## config.mk

```make
export PLATFORM = ihp-sg13g2
export DESIGN_NAME = beat_interval_averager_flat
export DESIGN_NICKNAME = d
export VERILOG_FILES = /design/src/rtl/beat_interval_averager_if.sv /design/src/rtl/beat_interval_averager.sv /design/src/flat_wrapper.sv
export SDC_FILE = /design/constraint.sdc
export NUM_CORES = 1
export LEC_CHECK = 0
export ABC_AREA = 1
export BUFFER_PORTS_ARGS = -buffer_cell sg13g2_buf_2
export CORE_MARGIN = 25
export CORE_UTILIZATION = 40
export CTS_BUF_LIST = sg13g2_buf_8
export DETAILED_ROUTE_END_ITERATION = 10
export PLACE_DENSITY_LB_ADDON = 0.05
export SYNTH_ARGS = -nofsm -noshare
export SYNTH_HDL_FRONTEND = slang
export SYNTH_SLANG_ARGS = --single-unit
```

## constraint.sdc

```tcl
create_clock -name clk -period 2.22 [get_ports clk]
set_input_delay 0.333 -clock clk [delete_from_list [all_inputs] [get_ports clk]]
set_output_delay 0.333 -clock clk [all_outputs]
set_load 0.005 [all_outputs]
```

## src/rtl/beat_interval_averager_if.sv

```systemverilog
// Beat-path bundle between the pulse finder / interval register chain
// (master side) and the interval averager (slave side).
interface beat_interval_averager_if #(
  parameter int W = 11
);
  logic         z;
  logic [W-1:0] period_in;
  logic [W-1:0] avg_out;
  logic         avg_valid;
  logic         beat_ok;
  logic         irregular;
  logic         lost;

  modport master (
    output z,
    output period_in,
    input  avg_out,
    input  avg_valid,
    input  beat_ok,
    input  irregular,
    input  lost
  );

  modport slave (
    input  z,
    input  period_in,
    output avg_out,
    output avg_valid,
    output beat_ok,
    output irregular,
    output lost
  );
endinterface

```

## src/rtl/beat_interval_averager.sv

```systemverilog
// Beat interval averager: validates each captured beat interval against a
// physiological window, keeps a DEPTH-beat moving average for the
// period-to-BPM ROM address, and flags irregular rhythm and loss of pulse.
// All outputs are registered and follow the internal state by one cycle.
module beat_interval_averager #(
  parameter int W          = 11,
  parameter int DEPTH      = 4,     // power of 2, at least 2
  parameter int MIN_PERIOD = 300,
  parameter int MAX_PERIOD = 1500,
  parameter int TIMEOUT    = 3000,
  parameter int REJ_LIMIT  = 3
) (
  input  logic                       clk,
  input  logic                       start,
  beat_interval_averager_if.slave    bus
);

  localparam int LOG2 = $clog2(DEPTH);
  localparam int SW   = W + LOG2;
  localparam int FW   = $clog2(DEPTH + 1);
  localparam int IW   = $clog2(TIMEOUT + 1);
  localparam int RW   = $clog2(REJ_LIMIT + 1);

  localparam logic [W-1:0]  MIN_P     = W'(MIN_PERIOD);
  localparam logic [W-1:0]  MAX_P     = W'(MAX_PERIOD);
  localparam logic [FW-1:0] FILL_FULL = FW'(DEPTH);
  localparam logic [FW-1:0] FILL_LAST = FW'(DEPTH - 1);
  localparam logic [IW-1:0] IDLE_MAX  = IW'(TIMEOUT);
  localparam logic [IW-1:0] IDLE_LAST = IW'(TIMEOUT - 1);
  localparam logic [RW-1:0] REJ_MAX   = RW'(REJ_LIMIT);

  typedef enum logic [1:0] {
    S_EMPTY,
    S_FILLING,
    S_TRACKING,
    S_LOST
  } state_t;

  state_t r_state;
  state_t w_state_next;

  // Window storage and bookkeeping
  logic [DEPTH-1:0][W-1:0] w_buf;
  logic [DEPTH-1:0]        w_wr_en;
  logic [LOG2-1:0]         r_wr_ptr;
  logic [FW-1:0]           r_fill;
  logic [SW-1:0]           r_sum;
  logic [IW-1:0]           r_idle;
  logic [RW-1:0]           r_rej;
  logic                    r_acc;

  // Registered outputs
  logic [W-1:0]            r_avg_out;
  logic                    r_avg_valid;
  logic                    r_beat_ok;
  logic                    r_irregular;
  logic                    r_lost;

  // Per-beat decisions
  logic                    w_in_window;
  logic                    w_accept;
  logic                    w_reject;
  logic                    w_enter_lost;
  logic [W-1:0]            w_old;
  logic [SW-1:0]           w_sum_next;

  assign w_in_window = (bus.period_in >= MIN_P) && (bus.period_in <= MAX_P);

  // The entry about to be overwritten only contributes to the sum once the
  // window is full; before that the slot holds nothing meaningful.
  assign w_old      = (r_fill == FILL_FULL) ? w_buf[r_wr_ptr] : '0;
  assign w_sum_next = r_sum - SW'(w_old) + SW'(bus.period_in);

  // One register per window slot, each with its own write enable.
  for (genvar gi = 0; gi < DEPTH; gi++) begin : g_buf
    logic [W-1:0] r_entry;

    assign w_wr_en[gi] = w_accept && (r_wr_ptr == LOG2'(gi));
    assign w_buf[gi]   = r_entry;

    // Slot storage: cleared on reset and on pulse loss, written on accept.
    always_ff @(posedge clk) begin
      if (start || w_enter_lost) begin
        r_entry <= '0;
      end else if (w_wr_en[gi]) begin
        r_entry <= bus.period_in;
      end
    end
  end

  // State register.
  always_ff @(posedge clk) begin
    if (start) begin
      r_state <= S_EMPTY;
    end else begin
      r_state <= w_state_next;
    end
  end

  // Next-state and per-beat decisions. A beat arriving on the very cycle
  // the idle counter would expire is processed and pre-empts the timeout.
  always_comb begin
    w_state_next = r_state;
    w_accept     = 1'b0;
    w_reject     = 1'b0;
    w_enter_lost = 1'b0;
    case (r_state)
      S_LOST: begin
        // The first beat after a dropout spans the gap, so it only re-arms.
        if (bus.z) begin
          w_state_next = S_EMPTY;
        end
      end
      default: begin
        if (bus.z) begin
          if (w_in_window) begin
            w_accept = 1'b1;
            if (r_state != S_TRACKING) begin
              w_state_next = (r_fill == FILL_LAST) ? S_TRACKING : S_FILLING;
            end
          end else begin
            w_reject = 1'b1;
          end
        end else if (r_idle == IDLE_LAST) begin
          w_enter_lost = 1'b1;
          w_state_next = S_LOST;
        end
      end
    endcase
  end

  // Window pointer, fill level and running sum.
  always_ff @(posedge clk) begin
    if (start || w_enter_lost) begin
      r_wr_ptr <= '0;
      r_fill   <= '0;
      r_sum    <= '0;
    end else if (w_accept) begin
      r_wr_ptr <= r_wr_ptr + 1'b1;
      r_sum    <= w_sum_next;
      if (r_fill != FILL_FULL) begin
        r_fill <= r_fill + 1'b1;
      end
    end
  end

  // Idle counter: ticks since the last beat of any kind, saturating.
  always_ff @(posedge clk) begin
    if (start || bus.z) begin
      r_idle <= '0;
    end else if (r_idle != IDLE_MAX) begin
      r_idle <= r_idle + 1'b1;
    end
  end

  // Consecutive-reject counter, saturating; any accepted beat clears it.
  always_ff @(posedge clk) begin
    if (start || w_enter_lost || w_accept) begin
      r_rej <= '0;
    end else if (w_reject && (r_rej != REJ_MAX)) begin
      r_rej <= r_rej + 1'b1;
    end
  end

  // Accept marker, turned into the beat_ok strobe one cycle later.
  always_ff @(posedge clk) begin
    if (start) begin
      r_acc <= 1'b0;
    end else begin
      r_acc <= w_accept;
    end
  end

  // Output stage: registered view of the state settled at the previous edge.
  always_ff @(posedge clk) begin
    if (start) begin
      r_avg_out   <= '0;
      r_avg_valid <= 1'b0;
      r_beat_ok   <= 1'b0;
      r_irregular <= 1'b0;
      r_lost      <= 1'b0;
    end else begin
      r_avg_out   <= (r_state == S_TRACKING) ? r_sum[SW-1:LOG2] : '0;
      r_avg_valid <= (r_state == S_TRACKING);
      r_beat_ok   <= r_acc;
      r_irregular <= (r_rej == REJ_MAX);
      r_lost      <= (r_state == S_LOST);
    end
  end

  assign bus.avg_out   = r_avg_out;
  assign bus.avg_valid = r_avg_valid;
  assign bus.beat_ok   = r_beat_ok;
  assign bus.irregular = r_irregular;
  assign bus.lost      = r_lost;

endmodule

```

## src/flat_wrapper.sv

```systemverilog
// flat-port wrapper written by rule: the top's interface ports become plain ports
module beat_interval_averager_flat 
#(
  parameter int W          = 11,
  parameter int DEPTH      = 4,                              
  parameter int MIN_PERIOD = 300,
  parameter int MAX_PERIOD = 1500,
  parameter int TIMEOUT    = 3000,
  parameter int REJ_LIMIT  = 3
)
  (clk, start, bus_z, bus_period_in, bus_avg_out, bus_avg_valid, bus_beat_ok, bus_irregular, bus_lost);
  beat_interval_averager_if #(.W(W)) bus_i ();
  input  logic clk;
  input  logic start;
  input wire logic [$bits(bus_i.z)-1:0] bus_z;
  input wire logic [$bits(bus_i.period_in)-1:0] bus_period_in;
  output wire logic [$bits(bus_i.avg_out)-1:0] bus_avg_out;
  output wire logic [$bits(bus_i.avg_valid)-1:0] bus_avg_valid;
  output wire logic [$bits(bus_i.beat_ok)-1:0] bus_beat_ok;
  output wire logic [$bits(bus_i.irregular)-1:0] bus_irregular;
  output wire logic [$bits(bus_i.lost)-1:0] bus_lost;
  assign bus_i.z = bus_z;
  assign bus_i.period_in = bus_period_in;
  assign bus_avg_out = bus_i.avg_out;
  assign bus_avg_valid = bus_i.avg_valid;
  assign bus_beat_ok = bus_i.beat_ok;
  assign bus_irregular = bus_i.irregular;
  assign bus_lost = bus_i.lost;
  beat_interval_averager #(.W(W), .DEPTH(DEPTH), .MIN_PERIOD(MIN_PERIOD), .MAX_PERIOD(MAX_PERIOD), .TIMEOUT(TIMEOUT), .REJ_LIMIT(REJ_LIMIT)) u_core (.clk(clk), .start(start), .bus(bus_i));
endmodule
```

==> run summary, run 1 <==
Leak = 758 nW
Avg Cell Area, Syn = 15.0 um2
final hold violations = 0
Skew-Pair Late Insertion Delay = 230 ps
tightest hold margin = 246 ps
sw power = 0.000686 W
critical path peak fanout = 6
Sw Ratio = 18.1%
status = finished with violations
CP arrival = 2210 ps
clock buffer depth = 2
CTS H-tree depth = 4
FF-to-FF End = u_core.r_sum[12]$_SDFFE_PP0P_
fillcell total = 1341
drt drc = 0
routability congestion estimate from global placement = 0.462
Hold Path End = u_core.bus.beat_ok$_SDFF_PP0_
largest net degree at the start of global routing = 17
n_diodes = 0
Reg power frac = 63.8%
Layout Nets = 801
Area growth syn-to-layout = 17.5%
Tapcell Cnt = 0
Cell Area, Synth = 9180 um2
# port buffers = 28
CTS tree = built
Ys Warns = 1
Slew @ Worst Pin = 313 ps
Crit. End Element = flop
Syn Inst Count = 612
routed len/inst = 20.6 um
Req. time, crit path = 2340 ps
Initial Utilization = 41.3%
RSZ-0062 raised after global routing = true
Pre-antenna DRT Iters = 4
gr usage total = 5.62%
Pint = 0.00310 W
Final HPWL DP = 12600 um
Seq cells post-synth = 94
Vias/cell = 5.31
power per standard cell area = 351 nW/um2
Root Driver = buf_8
CORE AREA = 22200 um2
clock share of power = 25.8%
WL final = 16200 um
first-pass GRT wire length = 25700 um
Vias = 4176
cts hold-fix bufs = 0
FF-to-FF setup slack = 130 ps
initial antenna violation count = 0
GRT overflow = 0
Hold Crit Depth = 2
Final ANT Viol Nets = 0
MaxCap Viol Count = 0
CP Launch Type = flop
die width = 201 um
distinct cell type count after synthesis = 31
failing checks = max-fanout violations
Die H = 201 um
min cycle time layout = 2090 ps
Logic pwr share = 10.3%
VDD IR max = 4.75 mV
Iter 0 DRT Violations = 191
reg2reg start = u_core.r_wr_ptr[0]$_SDFFE_PP0P_
DIE AREA = 40600 um2
Slew HR = 87.5%
Num CTS Buffers = 17
share of the yosys chip area belonging to registers = 50.2%
clk sink count = 94
clock-pin slew on the worst setup and hold paths = 30 ps
I/O pin total = 29
Util after Layout = 48.5%
Post-synth top flop = dfrbpq_1
min-delay worst type = in2reg
max-fanout violation count = 1
Slew Viols, Final = 0
Final Cycle Share = 94.3%
final setup fails = 0
Worst Hold Launch = start
share of cells above drive strength 1 = 12.5%
vias in the first global route = 4222
f_max = 477 MHz
# rows = 39
Setup Crit Path Kind = reg2reg
clock skew = 3.70 ps
reg2reg path depth = 22
-- power groups by stage --
stage                     Clock (W)  Combinational, W  Sequential, W
after global placement            0          0.000364        0.00244
after CTS                   0.00101          0.000370        0.00241
after global routing        0.00108          0.000442        0.00242
final                      0.000978          0.000391        0.00242
after floorplan                   0          0.000296        0.00243
after detailed placement          0          0.000368        0.00244
-- worst max path at each step --
stage                               startpoint                                 endpoint  slack, ps  cells past startpoint
3_3_place_gp                  bus_period_in[2]  u_core.g_buf[1].r_entry[6]$_SDFFE_PP0P_         60                     12
5_1_grt        u_core.r_wr_ptr[1]$_SDFFE_PP0P_            u_core.r_sum[12]$_SDFFE_PP0P_        -40                     24
4_1_cts        u_core.r_wr_ptr[1]$_SDFFE_PP0P_            u_core.r_sum[12]$_SDFFE_PP0P_          8                     23
6_report       u_core.r_wr_ptr[0]$_SDFFE_PP0P_            u_core.r_sum[12]$_SDFFE_PP0P_        130                     22
2_1_floorplan  u_core.r_wr_ptr[1]$_SDFFE_PP0P_            u_core.r_sum[11]$_SDFFE_PP0P_        310                     23
3_5_place_dp   u_core.r_wr_ptr[1]$_SDFFE_PP0P_            u_core.r_sum[12]$_SDFFE_PP0P_         10                     23
-- metal layers --
layer,track usage [%],wire length (um),vias up
Metal1,-,-,2321
Metal2,14.4,9380,1797
Metal3,8.65,6520,58
Metal4,0,333,0
Metal5,0,0,-
-- kinds of logic (layout without fill, tap and decap cells) --
logic type / count (synthesis) / count (layout) / synth area share (%)
other cells: 1 / 94 / 0.0791
simple gates: 194 / 194 / 18.4
xor+xnor: 27 / 27 / 4.27
flops: 94 / 94 / 50.2
compound gates: 175 / 175 / 18.5
buf+inv: 121 / 203 / 8.60
-- critical path, stage by stage, from the launching register on --
cell and delay (ps):
dfrbpq_2 230, nand2_2 120, inv_4 50, a22oi_1 70
nand2_1 70, nand2_2 60, xor2_1 120, nor2_2 110
a21oi_2 90, o21ai_1 160, nand2_2 90, nand2_2 50
nand2_2 60, nand3_1 50, nand3_1 110, nand2_1 80
nand3_1 100, nand2_2 60, nand3_1 90, nand2_2 60
nor2_2 40, nor2_2 50, a21oi_2 50
-- cell usage after synthesis, types with 2 or more instances --
cell type  instances  area, um2
nand3_1           18        163
inv_2              5       36.3
dfrbpq_1          94       4600
nand2_2           20        218
xor2_1             7        102
a21o_1            17        216
inv_1             85        463
buf_2              3       27.2
nand2b_1          14        127
xnor2_1           20        290
nand2_1           43        312
o21ai_1           72        653
nor2b_1           19        172
a21oi_1           64        581
a21oi_2            3       43.5
nor3_1            20        181
nand4_1            2       21.8
buf_8              3       70.8
nor2_1            37        269
nor2_2             5       54.4
and2_1            11       99.8
a22oi_1           19        206
buf_1             23        167
-- registers in the layout, summed over array words and instances, names as in the netlist, 2 cells and up --
name,flops
u_core.r_fill,3
u_core.bus.avg_out,11
u_core.r_rej,2
u_core.r_idle,12
u_core.r_sum,13
u_core.r_state,2
u_core.g_buf.r_entry,44
u_core.r_wr_ptr,2
-- through the flow --
step | instances | cell area (um2) | setup WS [ps] | total power (W) | TNS [ps]
floorplan | 705 | 9850 | 310 | 0.00272 | 0
CTS | 760 | 10500 | 8.24 | 0.00380 | 0
global placement | 739 | 10100 | 64.6 | 0.00280 | 0
detailed placement | 739 | 10100 | 10.7 | 0.00281 | 0
finish | 787 | 10800 | 126 | 0.00378 | 0
global route | 787 | 10800 | -39.3 | 0.00394 | -59.0
-- final cells by class --
cell class	instances	area, um2	share of cell area (%)
Tie cell	94	682	6.33
Clock buffer	17	401	3.72
Clock inverter	2	10.9	0.101
Timing Repair Buffer	93	760	7.05
Inverter	91	517	4.79
Sequential cell	94	4610	42.7
Multi-Input combinational cell	396	3800	35.3
-- cell usage in the layout (no fill, tap or decap), types with 21 or more instances in the layout --
cell,count
tiehi,94
dfrbpq_1,92
inv_1,87
o21ai_1,72
a21oi_1,63
buf_1,57
nand2_1,42
buf_2,34
nor2_1,33
nand2_2,21
-- timing repair --
action,4_1_cts,5_1_grt
endpoints found under the setup margin,1,4
gates resized for setup,0,13
pin swaps,1,21
setup buffers,2,27
Note: power is estimated with default switching activity, not from simulation.
==> run 2: changes to the inputs <==
--- a/config.mk
+++ b/config.mk
@@ -11,6 +11,7 @@
 export CORE_UTILIZATION = 40
 export CTS_BUF_LIST = sg13g2_buf_8
 export DETAILED_ROUTE_END_ITERATION = 10
+export GPL_TIMING_DRIVEN = 0
 export PLACE_DENSITY_LB_ADDON = 0.05
 export SYNTH_ARGS = -nofsm -noshare
 export SYNTH_HDL_FRONTEND = slang
==> run summary, run 2 (synthesized netlist as in run 1, its figures left out) <==
f_max = 445 MHz (-6.9%)
critical path peak fanout = 4 (-2)
sw power = 0.000720 W (+4.9%)
min cycle time layout = 2250 ps (+155 ps)
max-fanout violation count = 1 (unchanged)
# port buffers = 20 (-29%)
max FFs per register = 44 (unchanged)
Layout Nets = 831 (+3.7%)
critical path's slowest cell = dfrbpq_2
drt drc = 0 (unchanged)
WL final = 18100 um (+12%)
GRT overflow = 0 (unchanged)
Slew @ Worst Pin = 311 ps (-1.80 ps)
Biggest register = u_core.g_buf.r_entry
MaxCap Viol Count = 0 (unchanged)
first-pass GRT wire length = 29000 um (+13%)
Vias/cell = 5.46 (+2.9%)
Crit. End Element = flop
min-delay worst type = in2reg
vias in the first global route = 4537 (+7.5%)
routed len/inst = 22.2 um (+7.7%)
CP arrival = 2360 ps (+150 ps)
power per standard cell area = 346 nW/um2 (-1.4%)
status = finished with violations
failing checks = max-fanout violations, negative setup slack
Slew HR = 87.6% (about the same)
Root Driver = buf_8
Pre-antenna DRT Iters = 4 (unchanged)
initial antenna violation count = 0 (unchanged)
dpl ws = -628 ps (-639 ps)
Slew Viols, Final = 0 (unchanged)
clock share of power = 25.7% (about the same)
Leak = 731 nW (-3.6%)
Skew-Pair Late Insertion Delay = 240 ps (about the same)
Reg power frac = 62.6% (-1.2 points)
n_diodes = 0 (unchanged)
Logic pwr share = 11.8% (+1.5 points)
Buf+Inv Stages, Crit Path = 19 (+18)
most frequent cells in the layout = tiehi, dfrbpq_1, inv_1, buf_1, o21ai_1
Req. time, crit path = 2340 ps (about the same)
post-route setup TNS = -62.7 ps (-62.7 ps)
final hold violations = 0 (unchanged)
RSZ-0062 raised after global routing = true
gr usage total = 6.38% (+0.77 points)
CTS H-tree depth = 4 (unchanged)
CORE AREA = 22200 um2 (unchanged)
I/O pin total = 29 (unchanged)
CP delay by family, top = buffers and inverters
Largest regs = u_core.g_buf.r_entry (44), u_core.r_sum (13), u_core.r_idle (12)
# rows = 39 (unchanged)
final setup fails = 3 (+3)
Final ANT Viol Nets = 0 (unchanged)
largest net degree at the start of global routing = 17 (unchanged)
tightest hold margin = 241 ps (-5.38 ps)
Area growth syn-to-layout = 21.5%
cts hold-fix bufs = 0 (unchanged)
Final HPWL DP = 13700 um (+8.4%)
FF-to-FF setup slack = -30 ps (-150 ps)
critical path's largest stage delay = 220 ps (about the same)
Iter 0 DRT Violations = 204 (+6.8%)
Setup Crit Path Kind = reg2reg
Util after Layout = 50.2% (+1.6 points)
die width = 201 um (unchanged)
Die H = 201 um (unchanged)
CP Launch Type = flop
Initial Utilization = 41.3% (unchanged)
Final Cycle Share = 101% (+7.0 points)
Tapcell Cnt = 0 (unchanged)
Pint = 0.00314 W (+1.3%)
Final Worst Setup Slack = -29.3 ps (-155 ps)
Sw Ratio = 18.7% (+0.53 points)
routability congestion estimate from global placement = 0.463 (about the same)
Vias = 4461 (+6.8%)
CTS tree = built
clk sink count = 94 (unchanged)
VDD IR max = 5.08 mV (+7.1%)
commonest non-fill, non-tap cell in the layout = tiehi
clock skew = 3.88 ps (+0.187 ps)
Num CTS Buffers = 17 (unchanged)
clock-pin slew on the worst setup and hold paths = 30 ps (about the same)
share of cells above drive strength 1 = 13.5% (+1.0 points)
clock buffer depth = 2 (unchanged)
DIE AREA = 40600 um2 (unchanged)
most used cell, CP = buf_1
==> run 2: changes by cell type in the layout (fill, tap and decap cells not counted), moves of 2 or more <==
cell / delta
buf_1: +18
buf_2: +3
buf_4: +3
buf_8: +5
nand2_1: -3
nand2_2: +3
nor2_1: +2
nor2_2: -2
==> run 2: area by class of cell <==
type / instances / area (um2)
Inverter: 91 / 517
Timing Repair Buffer: 93 / 840
Sequential cell: 94 / 4610
Multi-Input combinational cell: 396 / 3810
Tie cell: 94 / 682
Buffer: 30 / 285
Clock inverter: 2 / 10.9
Fill cell: 1360 / 11100
Clock buffer: 17 / 401
==> run 2: power groups by stage <==
stage               logic (W)  registers [W]  clock network (W)
global route         0.000508        0.00242            0.00108
global placement     0.000369        0.00243                  0
detailed placement   0.000385        0.00244                  0
floorplan            0.000296        0.00243                  0
finish               0.000454        0.00241           0.000990
CTS                  0.000424        0.00241            0.00102
==> run 2: through the flow <==
| step | power [W] | area [um2] | instances |
|---|---|---|---|
| 3_3_place_gp | 0.00280 | 10000 | 725 |
| 5_1_grt | 0.00401 | 11200 | 817 |
| 3_5_place_dp | 0.00282 | 10200 | 749 |
| 2_1_floorplan | 0.00272 | 9850 | 705 |
| 4_1_cts | 0.00386 | 11000 | 808 |
| 6_report | 0.00386 | 11200 | 817 |
==> run 2: path summary, 6_finish.rpt <==
kind	end	depth (start not counted)	startpoint
worst max-delay path	u_core.r_sum[1]$_SDFFE_PP0P_	27	u_core.r_wr_ptr[1]$_SDFFE_PP0P_
worst min-delay path	u_core.bus.beat_ok$_SDFF_PP0_	2	start
worst max register to register	u_core.r_sum[1]$_SDFFE_PP0P_	27	u_core.r_wr_ptr[1]$_SDFFE_PP0P_
worst min register to register	u_core.bus.beat_ok$_SDFF_PP0_	1	u_core.r_acc$_SDFF_PP0_
==> run 2: metal layers <==
metal / share of wire [%] / global-route usage [%] / routed length (um) / up-vias
Metal5: 0 / 0 / 0 / -
Metal4: 2.4 / 0.287 / 437 / 0
Metal2: 57 / 16.5 / 10400 / 1989
Metal1: - / - / - / 2389
Metal3: 41 / 9.52 / 7360 / 83
==> run 2: what timing repair did <==
item,4_1_cts,5_1_grt
endpoints found under the setup margin,38,26
pin swaps,8,16
setup buffers,40,15
resized for setup,17,24
==> run 3: changes to the inputs <==
--- a/config.mk
+++ b/config.mk
@@ -6,7 +6,7 @@
 export NUM_CORES = 1
 export LEC_CHECK = 0
 export ABC_AREA = 1
-export BUFFER_PORTS_ARGS = -buffer_cell sg13g2_buf_2
+export BUFFER_PORTS_ARGS = -buffer_cell sg13g2_buf_1
 export CORE_MARGIN = 25
 export CORE_UTILIZATION = 40
 export CTS_BUF_LIST = sg13g2_buf_8
==> run summary, run 3 (synthesized netlist as in run 1, its figures left out) <==
final hold violations = 0 (unchanged)
clock skew = 6.28 ps (+2.40 ps)
Final HPWL DP = 13500 um (-0.94%)
Vias = 4286 (-3.9%)
Final ANT Viol Nets = 0 (unchanged)
# port buffers = 20 (unchanged)
largest net degree at the start of global routing = 17 (unchanged)
power per standard cell area = 351 nW/um2 (+1.6%)
MaxCap Viol Count = 0 (unchanged)
vias in the first global route = 4235 (-6.7%)
CTS tree = built
gr usage total = 6.09% (-0.29 points)
Iter 0 DRT Violations = 165 (-19%)
Reg power frac = 63.1% (+0.5 points)
max FFs per register = 44 (unchanged)
initial antenna violation count = 0 (unchanged)
Logic pwr share = 10.9% (-0.9 points)
Num CTS Buffers = 17 (unchanged)
Sw Ratio = 18.6% (-0.038 points)
Crit. End Element = flop
max-fanout violation count = 1 (unchanged)
failing checks = max-fanout violations
min-delay worst type = reg2reg
I/O pin total = 29 (unchanged)
placed cell count = 749 (unchanged)
Leak = 745 nW (+1.9%)
Non-Filler Instances = 787 (-3.7%)
Util after Layout = 49.0% (-1.2 points)
cts hold-fix bufs = 0 (unchanged)
DIE AREA = 40600 um2 (unchanged)
CORE AREA = 22200 um2 (unchanged)
# rows = 39 (unchanged)
Req. time, crit path = 2340 ps (about the same)
most frequent cells in the layout = tiehi, dfrbpq_1, inv_1, o21ai_1, buf_1
Pre-antenna DRT Iters = 5 (+1)
Slew Viols, Final = 0 (unchanged)
critical path peak fanout = 5 (+1)
WL final = 17500 um (-3.4%)
Biggest register = u_core.g_buf.r_entry
reg2reg start = u_core.r_wr_ptr[1]$_SDFFE_PP0P_
FF-to-FF setup slack = 40 ps (+70 ps)
Root Driver = buf_8
crit path launch = u_core.r_wr_ptr[1]$_SDFFE_PP0P_
clock buffer depth = 2 (unchanged)
Largest regs = u_core.g_buf.r_entry (44), u_core.r_sum (13), u_core.r_idle (12)
Skew-Pair Late Insertion Delay = 240 ps (about the same)
Final Cycle Share = 98.0% (-3.3 points)
routed len/inst = 22.3 um (+0.30%)
drt drc = 0 (unchanged)
critical path's largest stage delay = 230 ps (about the same)
tightest hold margin = 260 ps (+19.6 ps)
Setup Crit Path Kind = reg2reg
n_diodes = 0 (unchanged)
GRT overflow = 0 (unchanged)
sw power = 0.000713 W (-0.97%)
final setup fails = 0 (-3)
most used cell, CP = nand2_2
first-pass GRT wire length = 27600 um (-4.7%)
Pint = 0.00311 W (-0.72%)
share of cells above drive strength 1 = 11.1% (-2.4 points)
commonest non-fill, non-tap cell in the layout = tiehi
Post-DP Area = 10200 um2 (-0.36%)
Die H = 201 um (unchanged)
f_max = 460 MHz (+3.4%)
Area growth syn-to-layout = 18.7%
Initial Utilization = 41.3% (unchanged)
die width = 201 um (unchanged)
critical path's slowest cell = dfrbpq_2
routability congestion estimate from global placement = 0.462 (about the same)
clk sink count = 94 (unchanged)
clock-pin slew on the worst setup and hold paths = 30 ps (about the same)
Layout Nets = 801 (-3.6%)
Final Total Pwr = 0.00383 W (-0.77%)
Worst Hold Launch = u_core.r_acc$_SDFF_PP0_
CP arrival = 2290 ps (-70 ps)
final instance area = 10900 um2 (-2.3%)
Slew @ Worst Pin = 275 ps (-36.4 ps)
status = finished with violations
min cycle time layout = 2180 ps (-74.1 ps)
fillcell total = 1359 (-0.074%)
clock share of power = 26.0% (+0.3 points)
CTS H-tree depth = 4 (unchanged)
Slew HR = 89.1% (+1.5 points)
Vias/cell = 5.45 (-0.26%)
Tapcell Cnt = 0 (unchanged)
RSZ-0062 raised after global routing = true
VDD IR max = 6.58 mV (+29%)
CP Launch Type = flop
-- run 3: changes by cell type in the layout (fill, tap and decap cells not counted) --
cell | before | now
buf_1 | 75 | 69
buf_2 | 37 | 13
buf_4 | 4 | 3
buf_8 | 23 | 24
inv_2 | 3 | 4
inv_4 | 3 | 2
nor2_1 | 35 | 33
nor2_2 | 7 | 9
nor3_1 | 19 | 20
nor3_2 | 2 | 1
-- run 3: timing repair --
| item | CTS | global route |
|---|---|---|
| endpoints found under the setup margin | 38 | 32 |
| pin swaps | 7 | 15 |
| endpoints found under the hold margin | 0 | 0 |
| setup buffers | 8 | 12 |
| gates resized for setup | 15 | 25 |
-- run 3: layer usage --
| metal | track usage, % | wire length [um] | share of wire (%) | up-vias |
|---|---|---|---|---|
| Metal5 | 0 | 0 | 0 | - |
| Metal4 | 0.0995 | 642 | 3.7 | 0 |
| Metal3 | 9.15 | 7130 | 41 | 100 |
| Metal2 | 15.9 | 9760 | 56 | 1855 |
| Metal1 | - | - | - | 2331 |
-- run 3: critical path: cells and delay by family, from the launching register on --
kind                   cells  cell delay, ps
AO/OA/AOI/OAI              3             320
buffers and inverters      3             140
flip-flops                 1             230
AND/OR/NAND/NOR           20            1370
-- run 3: final timing paths --
path                                                       to  cells past startpoint
worst max-delay path            u_core.r_sum[11]$_SDFFE_PP0P_                     26
worst min-delay path            u_core.bus.beat_ok$_SDFF_PP0_                      1
worst max register to register  u_core.r_sum[11]$_SDFFE_PP0P_                     26
worst min register to register  u_core.bus.beat_ok$_SDFF_PP0_                      1
-- run 3: final cells by class --
class / instances / area [um2] / share of cell area (%)
repair buffers: 63 / 588 / 5.40
clock inverters: 2 / 10.9 / 0.0999
flip-flops and latches: 94 / 4610 / 42.3
multi-input cells: 396 / 3810 / 34.9
tie cells: 94 / 682 / 6.26
clock buffers: 17 / 401 / 3.68
inverters: 91 / 513 / 4.71
plain buffers: 30 / 285 / 2.61
-- run 3: power groups by stage --
stage / clock network [W] / registers, W / logic, W
2_1_floorplan: 0 / 0.00243 / 0.000296
3_3_place_gp: 0 / 0.00243 / 0.000368
3_5_place_dp: 0 / 0.00244 / 0.000382
4_1_cts: 0.00102 / 0.00241 / 0.000396
5_1_grt: 0.00108 / 0.00242 / 0.000467
6_report: 0.000997 / 0.00241 / 0.000417
-- run 3: through the flow --
stage	setup TNS [ps]	worst slack, ps
floorplan	0	310
global placement	-6160	-262
detailed placement	-19770	-630
CTS	0	0.0104
global route	-344	-145
finish	0	44.7
